### config.mk
export PLATFORM = asap7
export DESIGN_NAME = if_stage
export DESIGN_NICKNAME = d
export VERILOG_FILES = /design/src/rtl/arm_pipe_pkg.sv /design/src/rtl/if_id_reg.sv /design/src/rtl/if_stage.sv
export SDC_FILE = /design/constraint.sdc
export NUM_CORES = 1
export LEC_CHECK = 0
export CORE_MARGIN = 2
export CORE_UTILIZATION = 55
export CORNER = TC
export CTS_CLUSTER_DIAMETER = 40
export DETAILED_ROUTE_END_ITERATION = 10
export DONT_BUFFER_PORTS = 1
export PLACE_DENSITY = 0.69
export RECOVER_POWER = 25
export SLEW_MARGIN = 5
export SYNTH_ARGS = -nofsm -noshare
export SYNTH_HDL_FRONTEND = slang
export SYNTH_HIERARCHICAL = 1
export SYNTH_MINIMUM_KEEP_SIZE = 0
export SYNTH_SLANG_ARGS = --single-unit
### constraint.sdc
# times in ps, capacitances in fF
create_clock -name clk -period 498 [get_ports clk]
set_input_delay 74.7 -clock clk [delete_from_list [all_inputs] [get_ports clk]]
set_output_delay 74.7 -clock clk [all_outputs]
set_load 2 [all_outputs]
### src/rtl/arm_pipe_pkg.sv
// Shared definitions for the ARM-subset pipeline stages.
package arm_pipe_pkg;

    localparam int WORD_W = 32;
    localparam logic [WORD_W-1:0] NOP_INSTR = 32'h0;

    typedef enum logic [1:0] {
        FETCH = 2'd0,
        HOLD  = 2'd1,
        DRAIN = 2'd2
    } fetch_state_t;

endpackage

### src/rtl/if_id_reg.sv
// IF/ID pipeline register: load, flush to a bubble, or hold. Flush wins over load.
module if_id_reg
    import arm_pipe_pkg::*;
(
    input  logic              clk,
    input  logic              rst,
    input  logic              load,
    input  logic              flush,
    input  logic [WORD_W-1:0] next_pc,
    input  logic [WORD_W-1:0] next_instr,
    output logic [WORD_W-1:0] pc_out,
    output logic [WORD_W-1:0] instruction,
    output logic              valid
);

    always_ff @(posedge clk or negedge rst) begin
        if (!rst) begin
            pc_out      <= '0;
            instruction <= NOP_INSTR;
            valid       <= 1'b0;
        end else if (flush) begin
            pc_out      <= '0;
            instruction <= NOP_INSTR;
            valid       <= 1'b0;
        end else if (load) begin
            pc_out      <= next_pc;
            instruction <= next_instr;
            valid       <= 1'b1;
        end
    end

endmodule

### src/rtl/if_stage.sv
// Instruction-fetch stage: PC, req/ready fetch port, one-entry skid buffer for
// decode freezes, and branch redirect with draining of an outstanding request.
module if_stage
    import arm_pipe_pkg::*;
#(
    parameter logic [WORD_W-1:0] RESET_PC = 32'h0000_0000,
    parameter logic [WORD_W-1:0] PC_INC   = 32'd4
) (
    input  logic              clk,
    input  logic              rst,
    input  logic              freeze,
    input  logic              branch_taken,
    input  logic [WORD_W-1:0] branch_addr,
    output logic              imem_req,
    output logic [WORD_W-1:0] imem_addr,
    input  logic              imem_ready,
    input  logic [WORD_W-1:0] imem_rdata,
    output logic [WORD_W-1:0] pc_out,
    output logic [WORD_W-1:0] instruction,
    output logic              valid
);

    fetch_state_t      state, state_d;
    logic [WORD_W-1:0] pc, pc_d, pc_inc;
    logic [WORD_W-1:0] target, target_d;
    logic [WORD_W-1:0] buf_pc, buf_pc_d, buf_instr, buf_instr_d;
    logic              load, flush;
    logic [WORD_W-1:0] next_pc, next_instr;

    assign pc_inc    = pc + PC_INC;
    assign imem_addr = pc;
    // Request is gated by reset so a late ready during reset cannot transfer.
    assign imem_req  = rst && (state != HOLD);

    always_comb begin
        state_d     = state;
        pc_d        = pc;
        target_d    = target;
        buf_pc_d    = buf_pc;
        buf_instr_d = buf_instr;
        load        = 1'b0;
        flush       = 1'b0;
        next_pc     = pc_inc;
        next_instr  = imem_rdata;
        case (state)
            FETCH: begin
                if (branch_taken) begin
                    flush = 1'b1;
                    if (imem_ready) begin
                        pc_d = branch_addr;
                    end else begin
                        // Address must stay stable until the pending request completes.
                        target_d = branch_addr;
                        state_d  = DRAIN;
                    end
                end else if (imem_ready) begin
                    pc_d = pc_inc;
                    if (freeze) begin
                        buf_pc_d    = pc_inc;
                        buf_instr_d = imem_rdata;
                        state_d     = HOLD;
                    end else begin
                        load = 1'b1;
                    end
                end else if (!freeze) begin
                    flush = 1'b1;
                end
            end
            HOLD: begin
                if (branch_taken) begin
                    pc_d    = branch_addr;
                    flush   = 1'b1;
                    state_d = FETCH;
                end else if (!freeze) begin
                    load       = 1'b1;
                    next_pc    = buf_pc;
                    next_instr = buf_instr;
                    state_d    = FETCH;
                end
            end
            DRAIN: begin
                flush = 1'b1;
                if (imem_ready) begin
                    pc_d    = branch_taken ? branch_addr : target;
                    state_d = FETCH;
                end else if (branch_taken) begin
                    target_d = branch_addr;
                end
            end
            default: state_d = FETCH;
        endcase
    end

    always_ff @(posedge clk or negedge rst) begin
        if (!rst) begin
            state     <= FETCH;
            pc        <= RESET_PC;
            target    <= '0;
            buf_pc    <= '0;
            buf_instr <= '0;
        end else begin
            state     <= state_d;
            pc        <= pc_d;
            target    <= target_d;
            buf_pc    <= buf_pc_d;
            buf_instr <= buf_instr_d;
        end
    end

    if_id_reg u_if_id (
        .clk         (clk),
        .rst         (rst),
        .load        (load),
        .flush       (flush),
        .next_pc     (next_pc),
        .next_instr  (next_instr),
        .pc_out      (pc_out),
        .instruction (instruction),
        .valid       (valid)
    );

endmodule

### asap7_excerpts/config.mk
# From asap7/config.mk (excerpt)
# The design's config.mk overrides what is set with ?=.
export DONT_USE_CELLS          = *x1p*_ASAP7* *xp*_ASAP7*
export DONT_USE_CELLS          += SDF* ICG*
export IO_PLACER_H             ?= M4
export IO_PLACER_V             ?= M5
export PLACE_DENSITY ?= 0.60
export MIN_ROUTING_LAYER       ?= M2
export MIN_CLK_ROUTING_LAYER   ?= M4
export MAX_ROUTING_LAYER       ?= M7
### asap7_excerpts/tech.lef
# From asap7/lef/asap7_tech_1x_201209.lef (excerpt)
LAYER M2
  TYPE ROUTING ;
  DIRECTION HORIZONTAL ;
  WIDTH 0.018 ;
  PITCH 0.045 0.036 ;
END M2
LAYER M3
  TYPE ROUTING ;
  DIRECTION VERTICAL ;
  PITCH 0.036 ;
  WIDTH 0.018 ;
END M3
LAYER M4
  TYPE ROUTING ;
  DIRECTION HORIZONTAL ;
  PITCH 0.048 ;
  WIDTH 0.024 ;
END M4
LAYER M5
  TYPE ROUTING ;
  DIRECTION VERTICAL ;
  PITCH 0.048 ;
  WIDTH 0.024 ;
END M5
LAYER M6
  TYPE ROUTING ;
  DIRECTION HORIZONTAL ;
  PITCH 0.064 ;
  WIDTH 0.032 ;
END M6
LAYER M7
  TYPE ROUTING ;
  DIRECTION VERTICAL ;
  PITCH 0.064 ;
  WIDTH 0.032 ;
  TYPE ROUTING ;
  DIRECTION VERTICAL ;
END M7
# From asap7/lef/asap7sc7p5t_28_R_1x_220121a.lef (excerpt)
SITE asap7sc7p5t
  CLASS CORE ;
  SIZE 0.054 BY 0.270 ;
END asap7sc7p5t
### asap7_excerpts/setRC.tcl
# From asap7/setRC.tcl (excerpt)
# Resistance in kohm and capacitance in fF, per um of wire. Final timing uses extracted values instead.
set_layer_rc -layer M2 -resistance 4.62311E-02 -capacitance 1.84542E-01
set_layer_rc -layer M3 -resistance 3.63251E-02 -capacitance 1.53955E-01
set_layer_rc -layer M4 -resistance 2.03083E-02 -capacitance 1.89434E-01
set_layer_rc -layer M5 -resistance 1.93005E-02 -capacitance 1.71593E-01
set_layer_rc -layer M6 -resistance 1.18619E-02 -capacitance 1.76146E-01
set_layer_rc -layer M7 -resistance 1.25311E-02 -capacitance 1.47030E-01
set_wire_rc -signal -resistance 3.23151E-02 -capacitance 1.73323E-01
set_wire_rc -clock -resistance 5.13971E-02 -capacitance 1.44549E-01
### asap7_excerpts/cells.lib
/* An excerpt, not the whole library; the values are those that the flow read. It holds, for a
   selection of cell families, the type with the most instances after synthesis (run 1). Some cells
   of the worst setup path after layout (run 1) are included. Some of that path's arcs have their
   delay table, with only the index points near the path's slews and loads. Where several tables fit
   an arc's edges, the slowest sets its delay; tables that set no delay on this path are left out.
   Units and nominal conditions, the same in each file, are given once. Everything else is left out.
   */
/* asap7/lib/NLDM/asap7sc7p5t_AO_RVT_TT_nldm_211120.lib.gz */
library (asap7sc7p5t_AO_RVT_TT_nldm_211120) {
  delay_model : table_lookup;
  capacitive_load_unit (1,ff);
  leakage_power_unit : "1pW";
  time_unit : "1ps";
  voltage_unit : "1V";
  nom_temperature : 25;
  nom_voltage : 0.7;
  operating_conditions (PVT_0P7V_25C) {
    process : 1;
    temperature : 25;
    voltage : 0.7;
  }
  lu_table_template (delay_template_7x7_x1) {
    variable_1 : input_net_transition;
    variable_2 : total_output_net_capacitance;
  }
  cell (AO21x1_ASAP7_75t_R) {
    area : 0.08748;
    leakage_power () {
      value : 121.333;
    }
    pin (Y) {
      direction : output;
      function : "(A1 * A2) + (B)";
      max_capacitance : 46.08;
      timing () {
        related_pin : "A2";
        timing_sense : positive_unate;
        timing_type : combinational;
        cell_rise (delay_template_7x7_x1) {
          index_1 ("10, 20");
          index_2 ("0.72, 1.44");
          values ( \
            "18.3292, 21.6238", \
            "21.2231, 24.5057" \
          );
        }
      }
    }
    pin (A1) {
      direction : input;
      capacitance : 0.556025;
      rise_capacitance : 0.556025;
      fall_capacitance : 0.547479;
    }
    pin (A2) {
      direction : input;
      capacitance : 0.57002;
      rise_capacitance : 0.57002;
      fall_capacitance : 0.56961;
    }
    pin (B) {
      direction : input;
      capacitance : 0.570737;
      rise_capacitance : 0.56451;
      fall_capacitance : 0.570737;
    }
  }
}
/* asap7/lib/NLDM/asap7sc7p5t_SEQ_RVT_TT_nldm_220123.lib */
library (asap7sc7p5t_SEQ_RVT_TT_nldm_220123) {
  cell (DFFASRHQNx1_ASAP7_75t_R) {
    area : 0.37908;
    leakage_power () {
      value : 288.555;
    }
    pin (QN) {
      direction : output;
      function : "IQN";
      max_capacitance : 46.08;
    }
    pin (CLK) {
      direction : input;
      capacitance : 0.462899;
      rise_capacitance : 0.462899;
      fall_capacitance : 0.461096;
    }
    pin (D) {
      direction : input;
      capacitance : 0.561679;
      rise_capacitance : 0.561679;
      fall_capacitance : 0.558755;
    }
    pin (RESETN) {
      direction : input;
      capacitance : 0.73979;
      rise_capacitance : 0.73979;
      fall_capacitance : 0.737324;
    }
    pin (SETN) {
      direction : input;
      capacitance : 1.07945;
      rise_capacitance : 1.07724;
      fall_capacitance : 1.07945;
    }
    ff (IQN,IQNN) {
      clear : "!SETN";
      clocked_on : "CLK";
      next_state : "!D";
      preset : "!RESETN";
    }
  }
}
/* asap7/lib/NLDM/asap7sc7p5t_SIMPLE_RVT_TT_nldm_211120.lib.gz */
library (asap7sc7p5t_SIMPLE_RVT_TT_nldm_211120) {
  lu_table_template (delay_template_7x7_x1) {
    variable_1 : input_net_transition;
    variable_2 : total_output_net_capacitance;
  }
  cell (AND2x2_ASAP7_75t_R) {
    area : 0.08748;
    pin (Y) {
      direction : output;
      function : "(A * B)";
      max_capacitance : 92.16;
      timing () {
        related_pin : "B";
        timing_sense : positive_unate;
        timing_type : combinational;
        cell_rise (delay_template_7x7_x1) {
          index_1 ("10, 20");
          index_2 ("1.44, 2.88");
          values ( \
            "21.042, 24.6474", \
            "24.0901, 27.6689" \
          );
        }
      }
    }
    pin (A) {
      direction : input;
      capacitance : 0.483326;
      rise_capacitance : 0.483326;
      fall_capacitance : 0.470103;
    }
    pin (B) {
      direction : input;
      capacitance : 0.526322;
      rise_capacitance : 0.526025;
      fall_capacitance : 0.526322;
    }
  }
  cell (NOR2x1_ASAP7_75t_R) {
    area : 0.08748;
    leakage_power () {
      value : 82.0628;
    }
    pin (Y) {
      direction : output;
      function : "(!A * !B)";
      max_capacitance : 46.08;
    }
    pin (A) {
      direction : input;
      capacitance : 1.00136;
      rise_capacitance : 0.963743;
      fall_capacitance : 1.00136;
    }
    pin (B) {
      direction : input;
      capacitance : 1.01718;
      rise_capacitance : 1.01718;
      fall_capacitance : 1.01471;
    }
  }
  cell (OR4x1_ASAP7_75t_R) {
    area : 0.10206;
    pin (Y) {
      direction : output;
      function : "(A) + (B) + (C) + (D)";
      max_capacitance : 46.08;
      timing () {
        related_pin : "B";
        timing_sense : positive_unate;
        timing_type : combinational;
        cell_fall (delay_template_7x7_x1) {
          index_1 ("40, 80, 160");
          index_2 ("2.88, 5.76, 11.52");
          values ( \
            "52.866, 63.899, 83.5631", \
            "60.4896, 71.8317, 91.7006", \
            "72.185, 83.6649, 103.801" \
          );
        }
      }
    }
    pin (A) {
      direction : input;
      capacitance : 0.596175;
      rise_capacitance : 0.596175;
      fall_capacitance : 0.592498;
    }
    pin (B) {
      direction : input;
      capacitance : 0.551855;
      rise_capacitance : 0.541074;
      fall_capacitance : 0.551855;
    }
    pin (C) {
      direction : input;
      capacitance : 0.547777;
      rise_capacitance : 0.537029;
      fall_capacitance : 0.547777;
    }
    pin (D) {
      direction : input;
      capacitance : 0.567232;
      rise_capacitance : 0.554792;
      fall_capacitance : 0.567232;
    }
  }
  cell (XNOR2x2_ASAP7_75t_R) {
    area : 0.16038;
    pin (Y) {
      direction : output;
      function : "(A * B) + (!A * !B)";
      max_capacitance : 92.16;
      timing () {
        related_pin : "B";
        timing_sense : negative_unate;
        timing_type : combinational;
        when : "!A";
        cell_rise (delay_template_7x7_x1) {
          index_1 ("10, 20, 40");
          index_2 ("1.44, 2.88, 5.76");
          values ( \
            "29.7374, 33.0178, 39.0257", \
            "32.7222, 36.0274, 42.0367", \
            "37.669, 40.9712, 46.978" \
          );
        }
      }
    }
    pin (A) {
      direction : input;
      capacitance : 0.972655;
      rise_capacitance : 0.968393;
      fall_capacitance : 0.972655;
    }
    pin (B) {
      direction : input;
      capacitance : 0.940348;
      rise_capacitance : 0.940348;
      fall_capacitance : 0.83577;
    }
  }
}
### Word level (Yosys, flattened, before mapping)

Index checks and enable logic that the tools add are counted.

| cells by class | value |
|---|---|
| multipliers | 0 |
| reduce and logical (&&, ||, !) cells | 9 |
| equality and inequality tests | 13 |
| multiplexer cells | 40 |
| shifts and indexed selects | 0 |
| $add $sub $neg | 1 |
| bitwise logic cells | 1 |
| div/mod/pow operators | 0 |
| order comparisons | 0 |

Operator list:

| operator | number |
|---|---|
| 32-bit two-way mux | 19 |
| 32-bit case mux with 3 select lines | 1 |
| 32-bit case mux with 2 select lines | 1 |
| 32-bit by 3-bit adder with 32-bit output, second input constant | 1 |
| 2-bit two-way mux | 7 |
| 2-bit inequality test, second input constant | 6 |
| 3-bit inequality test, second input constant | 4 |
| 1-bit two-way mux | 9 |
| 4-bit AND reduction | 2 |
| 2-bit case mux with 3 select lines | 1 |
| 5-bit AND reduction | 1 |
| 2-bit nonzero test | 2 |
| 1-bit case mux with 3 select lines | 1 |
| 3-bit AND reduction | 1 |
| 3-bit nonzero test | 1 |
| 2-bit by 1-bit == test with 1-bit output, second input constant | 1 |
| 2-bit == test, second input constant | 1 |
| 2-bit logical NOT | 1 |
| 2-bit by 1-bit inequality test with 1-bit output, second input constant | 1 |
| 1-bit case mux with 2 select lines | 1 |
| 1-bit logical AND | 1 |
| 1-bit NOT | 1 |

| word-level totals | value |
|---|---|
| memories | 0 |
| ROM bits | 0 |
| register bits | 195 |
| bits in latches | 0 |
| memory bits (writable) | 0 |
| word-level logic and storage cells | 72 |

### Depth between registers and ports, before layout

Gate-level depths: netlist (run 1).

| depth | value |
|---|---|
| word-level depth | 6 |
| depth in mapped cells | 10 |
| depth with buffers taken out | 7 |

### Modules after synthesis

Netlist (run 1), hierarchy kept.

By module, submodules not included:

| module | area an instance (um2) | instances | cells an instance | seq. area each (um2) |
|---|---|---|---|---|
| if_stage | 119.148 | 1 | 884 | 49.280 |
| if_id_reg | 47.852 | 1 | 346 | 24.640 |

### Worst setup path after synthesis (run 1)

OpenSTA, ideal clock, no wires.

| timing path | value |
|---|---|
| kind | reg2reg |
| start | register pc[8], in the netlist imem_addr[8] |
| end | register u_if_id.pc_out[29] |
| setup slack | 132.3 ps |
| data arrival time | 347.0 ps |
| clock period less this slack | 365.7 ps |
| cell stages (with the launch flop) | 10 |
| path buffers | 2 |
| setup time | 18.8 ps |
| cells stage by stage | DFFASRHQNx1 > OR4x1 > BUFx2 > OR4x1 > BUFx6f > OR4x1 > XNOR2x2 > AO21x1 > AND2x2 > OA21x2 |

| on the way | value |
|---|---|
| word-level cells in the longest chain between the ends | 6 |

RTL lines:

| element | RTL line | text |
|---|---|---|
| start, declared | if_stage.sv:24 | `logic [WORD_W-1:0] pc, pc_d, pc_inc;` |
| start signal, assigned | if_stage.sv:103 | `pc <= pc_d;` |
| 32-bit by 3-bit adder with 32-bit output (*) | if_stage.sv:30 | `assign pc_inc = pc + PC_INC;` |
| 32-bit two-way mux | - |  |
| 32-bit two-way mux | if_stage.sv:70 | `if (branch_taken) begin` |
| 32-bit two-way mux (*) | if_stage.sv:45 | `case (state)` |
| via next_pc[29] | if_stage.sv:28 | `logic [WORD_W-1:0] next_pc, next_instr;` |
| 32-bit two-way mux (*) | if_id_reg.sv:25 | `end else if (load) begin` |
| 32-bit two-way mux (*) | if_id_reg.sv:21 | `end else if (flush) begin` |
| end signal, assigned | if_id_reg.sv:26 | `pc_out <= next_pc;` |
| end, declared | if_id_reg.sv:11 | `output logic [WORD_W-1:0] pc_out,` |

Mark *: on every way through the listed nets, which the timed path passes. The rest lies on a longest branch. The select of a mux whose other input is x is not followed.
A chain may end at the register's enable or synchronous reset.

### Worst setup path after layout (run 1)

| timing path | value |
|---|---|
| start | register pc[8], in the netlist imem_addr[8] |
| end | register u_if_id.pc_out[31] |

Same word-level chain as after synthesis.

### Use of the excerpt's cells after synthesis (run 1)

Cells by type:

| library cell | number | total area (um2) |
|---|---|---|
| NOR2x1 | 206 | 18.021 |
| DFFASRHQNx1 | 195 | 73.921 |
| AO21x1 | 173 | 15.134 |
| AND2x2 | 97 | 8.486 |
| OR4x1 | 18 | 1.837 |
| XNOR2x2 | 16 | 2.566 |
| other types (31) | 525 | 47.035 |
| total | 1230 | 166.999 |

### Slew, load and delay along the final worst setup path (run 1)

Loads are pin plus wire capacitance. Wire resistance can move a delay away from a plain table lookup.

| launch | value |
|---|---|
| kind | reg2reg |
| launch clock arrival | 86.7 ps |

Arcs:

| library cell | arc | transitions | input wire delay (ps) | input transition (ps) | load (fF) | cell delay (ps) |
|---|---|---|---|---|---|---|
| DFFASRHQNx1 | CLK to QN | rise to fall | 0.0 | 18.5 | 4.45 | 79.0 |
| OR4x1 | B to Y | fall to fall | 0.1 | 50.5 | 8.84 | 75.4 |
| OR4x1 | C to Y | fall to fall | 2.1 | 72.7 | 7.11 | 74.0 |
| OR4x1 | C to Y | fall to fall | 1.2 | 60.2 | 3.04 | 57.2 |
| XNOR2x2 | B to Y | fall to rise | 0.2 | 31.3 | 1.84 | 36.4 |
| AO21x1 | A2 to Y | rise to rise | 0.2 | 15.1 | 0.68 | 19.6 |
| AND2x2 | B to Y | rise to rise | 0.1 | 13.3 | 0.59 | 19.9 |
| OA21x2 | A1 to Y | rise to rise | 0.0 | 10.5 | 0.60 | 20.6 |

| at the end point | value |
|---|---|
| data arrival time | 472.9 ps |
| required time | 565.5 ps |
| setup slack | 92.6 ps |

==> results of run 1 <==
-- cells in the mapped netlist, types with 2 or more instances --
master	number	share of area [%]
AND2x2	97	5.1
AND3x1	22	1.2
AND4x1	4	0.24
AND5x1	2	0.14
AO21x1	173	9.1
AO221x1	13	1.1
AO22x1	3	0.24
AO32x1	9	0.63
AOI211x1	3	0.31
AOI21x1	9	0.63
AOI22x1	12	1.0
BUFx2	71	3.1
BUFx3	5	0.26
BUFx6f	14	1.2
DFFASRHQNx1	195	44
INVx1	122	3.2
NAND2x1	50	2.6
NOR2x1	206	11
NOR3x1	3	0.29
OA211x2	9	0.63
OA21x2	90	5.5
OA31x2	2	0.26
OA33x2	11	0.96
OAI21x1	26	1.8
OAI22x1	3	0.26
OR2x2	8	0.42
OR3x1	23	1.2
OR4x1	18	1.1
OR5x1	2	0.14
TIEHIx1	2	0.052
XNOR2x2	16	1.5
XOR2x2	2	0.19
-- cell type report --
cell class                 count  share of cell area, %
tie                          195                   4.59
sequential                   195                   39.8
tap                          126                   1.98
clock inverter                13                   1.42
timing repair buffer         102                   4.29
multi-input combinational    821                   43.0
inverter                     122                   2.89
clock buffer                  19                   2.03
-- flip-flops by register name, indices dropped and copies added (netlist names) --
register / flops
u_if_id/pc_out: 32
target: 32
buf_pc: 32
buf_instr: 32
state: 2
imem_addr: 32
u_if_id/instruction: 32
u_if_id/valid: 1
-- routing by layer --
metal | routed length, µm | vias to the layer above
M4 | 481 | 103
M3 | 1820 | 786
M1 | - | 4326
M7 | 0 | -
M2 | 1450 | 6468
M5 | 85 | 0
M6 | 0 | 0
-- critical path, stage by stage (launching register included) --
cell	delay, ps
DFFASRHQNx1	79
OR4x1	75
OR4x1	74
OR4x1	57
XNOR2x2	36
AO21x1	20
AND2x2	20
OA21x2	21
-- path summary, 6_finish.rpt --
path / from / endpoint / cells past startpoint
max reg2reg: imem_addr[8]$_DFFE_PN0P_ / u_if_id/pc_out[31]$_DFFE_PN0P_ / 7
max: imem_addr[8]$_DFFE_PN0P_ / u_if_id/pc_out[31]$_DFFE_PN0P_ / 7
min in group asynchronous: rst / target[1]$_DFFE_PN0P_ / 3
max in group asynchronous: rst / u_if_id/valid$_DFFE_PN0P_ / 4
min reg2reg: buf_pc[26]$_DFFE_PN0P_ / buf_pc[26]$_DFFE_PN0P_ / 1
min: branch_addr[5] / target[5]$_DFFE_PN0P_ / 2
-- cell families after synthesis --
logic type	after synthesis	synth area share (%)
xor gates and xnor gates	18	1.73
DFF	195	44.3
other	2	0.0524
and+or+nand+nor	437	23.3
buffers and inverters	212	7.78
AOI/OAI and AO/OA	366	22.8
-- metrics by stage --
step,instances,area (µm²),utilization (%)
finish,1593,186,63.0
global route,1593,186,63.0
CTS,1564,184,62.3
detailed placement,1474,173,58.7
global placement,1474,173,58.7
floorplan,1423,175,-
-- power by group through the flow --
stage / clock, mW / combinational [mW] / sequential [mW]
after floorplan: 0 / 0.306 / 0.526
after global placement: 0 / 0.320 / 0.538
after detailed placement: 0 / 0.322 / 0.539
after CTS: 0.369 / 0.342 / 0.530
after global routing: 0.382 / 0.363 / 0.535
final: 0.366 / 0.345 / 0.530
==> impl_metrics.toml, run 1 <==
[placement]
io_buffers = 0
place_ws_ps = 103
place_hpwl_mm = 2.62
gp_congestion = 0.561

[detailed_routing]
vias = 11700
ant_nets = 0
dr.pass1.iters = 4
routed_via_density = 7.33
drc = 0
drt-initial-drc-count = 260
wl_per_cell_um = 2.41
drt_wl_total_mm = 3.84

[floorplan]
design.core.area_um2 = 295
die_x_um = 21.4
dieHeight_um = 21.4
start_util_pct = 56.6
rows = 63
io_pins = 167
die_area_um2 = 459

[global_routing]
grt.overflow.total = 0
grt_start_max_net_pins = 196
grt_usage_pct = 9.75
grt_pass1_vias = 9914
grt_use_m4_pct = 3.89
busiest_layer = "M2"
use_m2_pct = 23.1
m3_usage_pct = 19.1
grt_pass1_wl_mm = 5.73

[power]
p_per_area_mw_per_mm2 = 6670
vdd_drop_max_v = 0.00287
p_seq_share_pct = 42.7
clkPwrFrac_pct = 29.5
p_int_uw = 795
switching_share_pct = 35.9
fin_total_pwr_mw = 1.24
switching_power_uw = 445
leakage_nw = 122
comb_power_share_pct = 27.8

[setup_path]
worst-setup-path-type = "register to register"
required_ps = 566
endpoint_kind = "register"
arrival_ps = 473
crit_path_max_fanout = 10
worstSetupStartpointType = "register"
rrSetupSlack_ps = 93

[clock_tree]
cts_setup_buffers = 0
clockBufferDepth = 2
root_buffer = "BUFx4"
insertion_delay_ps = 89
clkTransAtPathRegs_ps = 20
cts_made_buffers = 17
cts_sinks = 195
cts_tree = "built"
hold_buffers = 58
cts.htree.levels = 4

[synth]
ys_seq_elements = 195
ys.warnings.count = 33
syn_area_per_cell_um2 = 0.136
seq_area_frac_synth_pct = 44.3
ys_types = 37
synthCells = 1230
ys_async_sr_fraction_pct = 100
synthFlopType = "DFFASRHQNx1"
netlist_area_um2 = 167

[sta]
period_needed_ps = 405
setup_violations = 0
drv_slew = 0
fin_skew_ps = 7.60
rsz0062_at_grt = "false"
whs_ps = 6.32
fin_ws_ps = 92.6
hold_violations = 0
post-route-period-util_pct = 81.4
tightestPinTransition_ps = 296
timing.max_slew.rel_slack_pct = 7.64
max_freq_ghz = 2.47
timing.setup.tns_ps = 0

[final_layout]
final_common_cell = "NOR2x1"
n_antenna_cell = 0
layout-drive-gt1-share_pct = 25.5
fillers = 1581
mostFrequentLayoutCells = "NOR2x1, DFFASRHQNx1, TIEHIx1"
multiInputGateArea_um2 = 80.0
register_area_um2 = 73.9
final_nets = 1523
area_growth_pct = 11.3

[flow_run]
cap_viol_max_count = 0

[worst_hold_path]
hp-class = "input port to register"

[outcome]
status = "complete, no violations"
Power figures use the tool's default switching activity.
==> run 2, diff against run 1 <==
Settings changed: PLACE_DENSITY 0.69 to 0.72.
Clock period 498 ps to 360 ps, I/O delays scaled along.
==> run 2 against run 1 <==
The flow now finishes with violations (slew limit); cell area grew 4.9%; worst hold slack lost 2.1 ps; sequential share of layout area shrank 1.9 points; clock power grew 34%; global-route usage grew 0.36 points; core utilization grew 3.1 points; combinational power grew 65%; critical path type is now input port to asynchronous set/reset pin.
==> impl_metrics.toml, run 2 (same netlist as run 1, synthesis figures left out) <==
[outcome]
status = "finished with violations"
violations = "slew limit"

[global_routing]
grt_pass1_wl_mm = 5.97
grt.overflow.total = 0
grt_start_max_net_pins = 196
grt_pass1_vias = 10600
grt_usage_pct = 10.1

[floorplan]
dieHeight_um = 21.4
die_area_um2 = 459
design.core.area_um2 = 295
rows = 63
die_x_um = 21.4
io_pins = 167
start_util_pct = 56.6

[power]
comb_power_share_pct = 32.1
vdd_drop_max_v = 0.00406
switching_share_pct = 35.8
switching_power_uw = 636
p_per_area_mw_per_mm2 = 9100
p_int_mw = 1.14
clkPwrFrac_pct = 27.7
p_seq_share_pct = 40.2
leakage_nw = 135

[detailed_routing]
m3WireLength_mm = 1.90
wl_m2_mm = 1.47
routed_via_density = 7.23
drc = 0
dr.pass1.iters = 4
vias = 12300
route.m4.wl_um = 503
drt-initial-drc-count = 274
drt_wl_total_mm = 3.96
ant_nets = 0
wl_per_cell_um = 2.32

[setup_path]
path_common_cell = "BUFx2"
crit_path_max_fanout = 83
crit_chain = "BUFx2 > BUFx2 > BUFx4 > BUFx2 > BUFx4"
cpMaxStageDelayCell = "BUFx2"
crit_start = "rst"
arrival_ps = 461
endpoint_kind = "asynchronous set/reset pin"
reg2reg_from = "imem_addr[14]$_DFFE_PN0P_"
cpPeakStageDelay_ps = 152
worstPathBufferInverterCount = 5
worst-setup-path-type = "input port to asynchronous set/reset pin"
path_delay_family = "buffers and inverters"
worstSetupStartpointType = "input port"
required_ps = 466

[clock_tree]
cts_made_buffers = 17
clkTransAtPathRegs_ps = 20
clockBufferDepth = 2
cts_sinks = 195
cts_tree = "built"
insertion_delay_ps = 87
root_buffer = "BUFx4"
cts.htree.levels = 4

[sta]
hold_violations = 0
period_needed_ps = 354
tightestPinTransition_ps = 374
fin_ws_ps = 5.52
max_freq_ghz = 2.82
rsz0062_at_grt = "false"
timing.max_slew.rel_slack_pct = -16.9
setup_violations = 0
fin_skew_ps = 6.78
timing.setup.tns_ps = 0
post-route-period-util_pct = 98.5
drv_slew = 84

[worst_hold_path]
hp-class = "input port to register"
min_from = "branch_addr[21]"

[final_layout]
mostFrequentLayoutCells = "NOR2x1, DFFASRHQNx1, TIEHIx1"
area_growth_pct = 16.8
final_nets = 1636
fin_cells = 1706
n_antenna_cell = 0
stdcell_area_um2 = 195
layout-drive-gt1-share_pct = 30.9
final_common_cell = "NOR2x1"

[placement]
place_ws_ps = 10.2
placed_cell_area_um2 = 177
io_buffers = 0
place_hpwl_mm = 2.70
gp_congestion = 0.574
dp.cells = 1515

[flow_run]
cap_viol_max_count = 0
run 2: cell count changes in the layout (fill, tap and decap cells not counted), sizes merged:
cell	delta
BUF	+112
INV	+2
CKINVDC	-1
run 2: final cells by class:
type | count | area (µm²)
tie | 195 | 8.53
tap | 126 | 3.67
timing repair buffer | 215 | 17.5
fill | 1583 | 99.8
clock buffer | 18 | 3.54
sequential | 195 | 73.9
inverter | 122 | 5.37
multi-input combinational | 821 | 80.0
clock inverter | 14 | 2.45
run 2: per-layer routing:
layer	vias up	track usage [%]	share of wire [%]
M6	0	0	0
M2	6800	24.0	37
M1	4552	-	-
M5	0	1.73	2.3
M4	107	3.47	13
M7	-	0	0
M3	871	20.2	48
run 2: repair_timing:
| item | CTS | global route |
|---|---|---|
| hold endpoints to repair | 282 | 57 |
| setup buffers | 0 | 0 |
| hold buffers | 132 | 25 |
| endpoints found under the setup margin | 0 | 3 |
run 2: worst paths after layout:
kind                                                  endpoint  slack [ps]  cells past startpoint
max in group clk                u_if_id/pc_out[29]$_DFFE_PN0P_           9                      7
worst max-delay path                  buf_instr[9]$_DFFE_PN0P_           6                      5
worst max register to register  u_if_id/pc_out[29]$_DFFE_PN0P_           9                      7
worst min register to register          buf_pc[26]$_DFFE_PN0P_          61                      1
min in group asynchronous             imem_addr[1]$_DFFE_PN0P_          35                      4
worst min-delay path                 imem_addr[21]$_DFFE_PN0P_           4                      3
run 2: through the flow:
step | total power [mW] | util, % | hold WS, ps
5_1_grt | 1.83 | 66.1 | 0.102
2_1_floorplan | 1.15 | - | 32.8
3_5_place_dp | 1.22 | 60.2 | 45.4
4_1_cts | 1.77 | 65.5 | 0.0159
6_report | 1.77 | 66.1 | 4.27
3_3_place_gp | 1.21 | 60.2 | 43.9
run 2: power by group through the flow:
stage / Clock [mW] / Sequential (mW) / Combinational (mW)
after floorplan: 0 / 0.727 / 0.423
after global placement: 0 / 0.724 / 0.490
after detailed placement: 0 / 0.726 / 0.493
after CTS: 0.494 / 0.714 / 0.562
after global routing: 0.512 / 0.720 / 0.597
final: 0.491 / 0.714 / 0.570
run 2: worst register-to-register path: stages, from the launching register on:
cell and delay (ps):
DFFASRHQNx1 66, OR5x1 54, OR4x2 61, OR4x1 55
XNOR2x2 35, AO21x1 19, AND2x2 19, OA21x2 21
==> run 3, diff against run 2 <==
Settings changed: CORE_UTILIZATION 55 to 58, PLACE_DENSITY 0.72 to 0.75.
==> run 3 against run 2 <==
The flow still finishes with violations (slew limit); non-clock buffer count decreased by 15; clock skew rose by 1.1 ps; sequential share of layout area up 0.29 points; wire length shrank 2.5%; die area fell by 4.2%; critical path depth increased by 2; clock power up 4.9%; via count down 0.74%; core utilization up 2.3 points; sequential cell count stayed put; combinational power down 1%; largest power group unchanged.
==> impl_metrics.toml, run 3 (same netlist as run 1, synthesis figures left out) <==
[outcome]
status = "finished with violations"
violations = "slew limit"

[power]
leakage_nw = 134
vdd_drop_max_v = 0.00377
fin_total_pwr_mw = 1.79
p_per_area_mw_per_mm2 = 9270

[global_routing]
grt_pass1_vias = 10600
grt_start_max_net_pins = 196
grt_usage_pct = 10.3
grt_pass1_wl_mm = 5.82
grt.overflow.total = 0

[detailed_routing]
dr.pass1.iters = 4
drt-initial-drc-count = 366
vias = 12200
ant_nets = 0
wl_per_cell_um = 2.29
routed_via_density = 7.25
drc = 0
drt_wl_total_mm = 3.86

[clock_tree]
cts.htree.levels = 4
root_buffer = "BUFx4"
cts_sinks = 195
clockBufferDepth = 2
cts_setup_buffers = 0
clkTransAtPathRegs_ps = 19
cts_made_buffers = 17
cts_tree = "built"
insertion_delay_ps = 89

[sta]
tightestPinTransition_ps = 428
setup_violations = 0
fin_skew_ps = 7.90
post-route-period-util_pct = 98.4
timing.max_slew.rel_slack_pct = -33.7
max_freq_ghz = 2.82
drv_slew = 158
period_needed_ps = 354
rsz0062_at_grt = "false"
hold_violations = 0

[setup_path]
required_ps = 426
rrSetupSlack_ps = 6
r2r-end = "u_if_id/pc_out[29]$_DFFE_PN0P_"
cpMaxStageDelayCell = "DFFASRHQNx1"
arrival_ps = 421
worst-setup-path-type = "register to register"
cpPeakStageDelay_ps = 66
crit_chain = "OR5x1 > OR4x2 > OR4x1 > XNOR2x2 > AO21x1 > AND2x2 > OA21x2"
endpoint_kind = "register"
reg2reg_from = "imem_addr[5]$_DFFE_PN0P_"
crit_path_max_fanout = 9
worstSetupStartpointType = "register"
worst-r2r-cell-count = 7

[floorplan]
dieHeight_um = 21.0
start_util_pct = 59.0
io_pins = 167
die_area_um2 = 440
die_x_um = 21.0
design.core.area_um2 = 283
rows = 62

[worst_hold_path]
min_path_cells = 2
min_from = "branch_taken"
hold_end = "imem_addr[30]$_DFFE_PN0P_"
hp-class = "input port to register"

[placement]
io_buffers = 0
place_hpwl_mm = 2.64
gp_congestion = 0.584
dp.cells = 1506

[final_layout]
fillers = 1473
layout-drive-gt1-share_pct = 30.2
area_growth_pct = 15.9
final_util_pct = 68.4
n_antenna_cell = 0
fin_cells = 1689
final_nets = 1621
mostFrequentLayoutCells = "NOR2x1, DFFASRHQNx1, TIEHIx1"
final_common_cell = "NOR2x1"

[flow_run]
cap_viol_max_count = 0
run 3: cell types whose count changed in the layout (fill, tap and decap cells not counted):
cell,before,now
BUFx3,45,37
BUFx2,157,152
BUFx10,17,21
BUFx6f,9,11
INVx4,4,2
BUFx4,3,2
CKINVDCx5p33,3,2
CKINVDCx6p67,1,0
CKINVDCx8,1,0
INVx3,2,1
INVx6,1,0
run 3: through the flow:
step	instance area (µm²)	TNS, ps	hold slack (ps)	setup WS, ps
CTS	192	0	0.0990	3.22
floorplan	175	-4.03	32.8	-2.18
global route	194	0	0.0662	0.250
finish	194	0	2.38	5.86
global placement	177	0	38.7	14.4
detailed placement	177	0	37.8	10.0
run 3: what timing repair did:
action,4_1_cts,5_1_grt
endpoints found under the setup margin,0,2
hold endpoints to repair,282,54
hold buffers,131,18
run 3: worst max-delay path by stage:
stage                                        start                             end  slack [ps]  depth (start not counted)
after detailed placement  imem_addr[5]$_DFFE_PN0P_  u_if_id/pc_out[29]$_DFFE_PN0P_          10                          7
final                     imem_addr[5]$_DFFE_PN0P_  u_if_id/pc_out[29]$_DFFE_PN0P_           6                          7
after floorplan           imem_addr[4]$_DFFE_PN0P_  u_if_id/pc_out[31]$_DFFE_PN0P_          -2                          9
after global routing      imem_addr[5]$_DFFE_PN0P_  u_if_id/pc_out[29]$_DFFE_PN0P_         0.2                          7
after global placement    imem_addr[5]$_DFFE_PN0P_  u_if_id/pc_out[29]$_DFFE_PN0P_          14                          7
after CTS                 imem_addr[5]$_DFFE_PN0P_  u_if_id/pc_out[29]$_DFFE_PN0P_           3                          7
run 3: cell type report:
cell class | count | area [µm²] | area share (%)
flip-flops and latches | 195 | 73.9 | 38.2
inverters | 122 | 5.37 | 2.77
clock buffers | 25 | 4.71 | 2.43
tie cells | 195 | 8.53 | 4.41
clock inverters | 7 | 1.09 | 0.565
well taps | 124 | 3.62 | 1.87
multi-input cells | 821 | 80.0 | 41.3
repair buffers | 200 | 16.3 | 8.43
run 3: worst max-delay path: cells and delay by family (launching register included):
kind | cells | cell delay (ps)
AOI/OAI and AO/OA | 2 | 39
xor gates and xnor gates | 1 | 36
DFF | 1 | 66
and+or+nand+nor | 4 | 191
run 3: metal layers:
metal  wire length, µm  vias to the layer above  global-route usage (%)
M1                   -                     4522                       -
M2                1360                     6674                    24.2
M3                1850                      922                    20.7
M4                 557                      119                    3.90
M5                  99                        2                    1.83
M6                   0                        0                       0
M7                   0                        -                       0
run 3: where the power goes:
part	internal [mW]	total [mW]	leakage [nW]	switching (mW)
Sequential	0.631	0.716	32.2	0.0843
Combinational	0.279	0.564	93.9	0.285
Clock	0.277	0.515	7.76	0.237
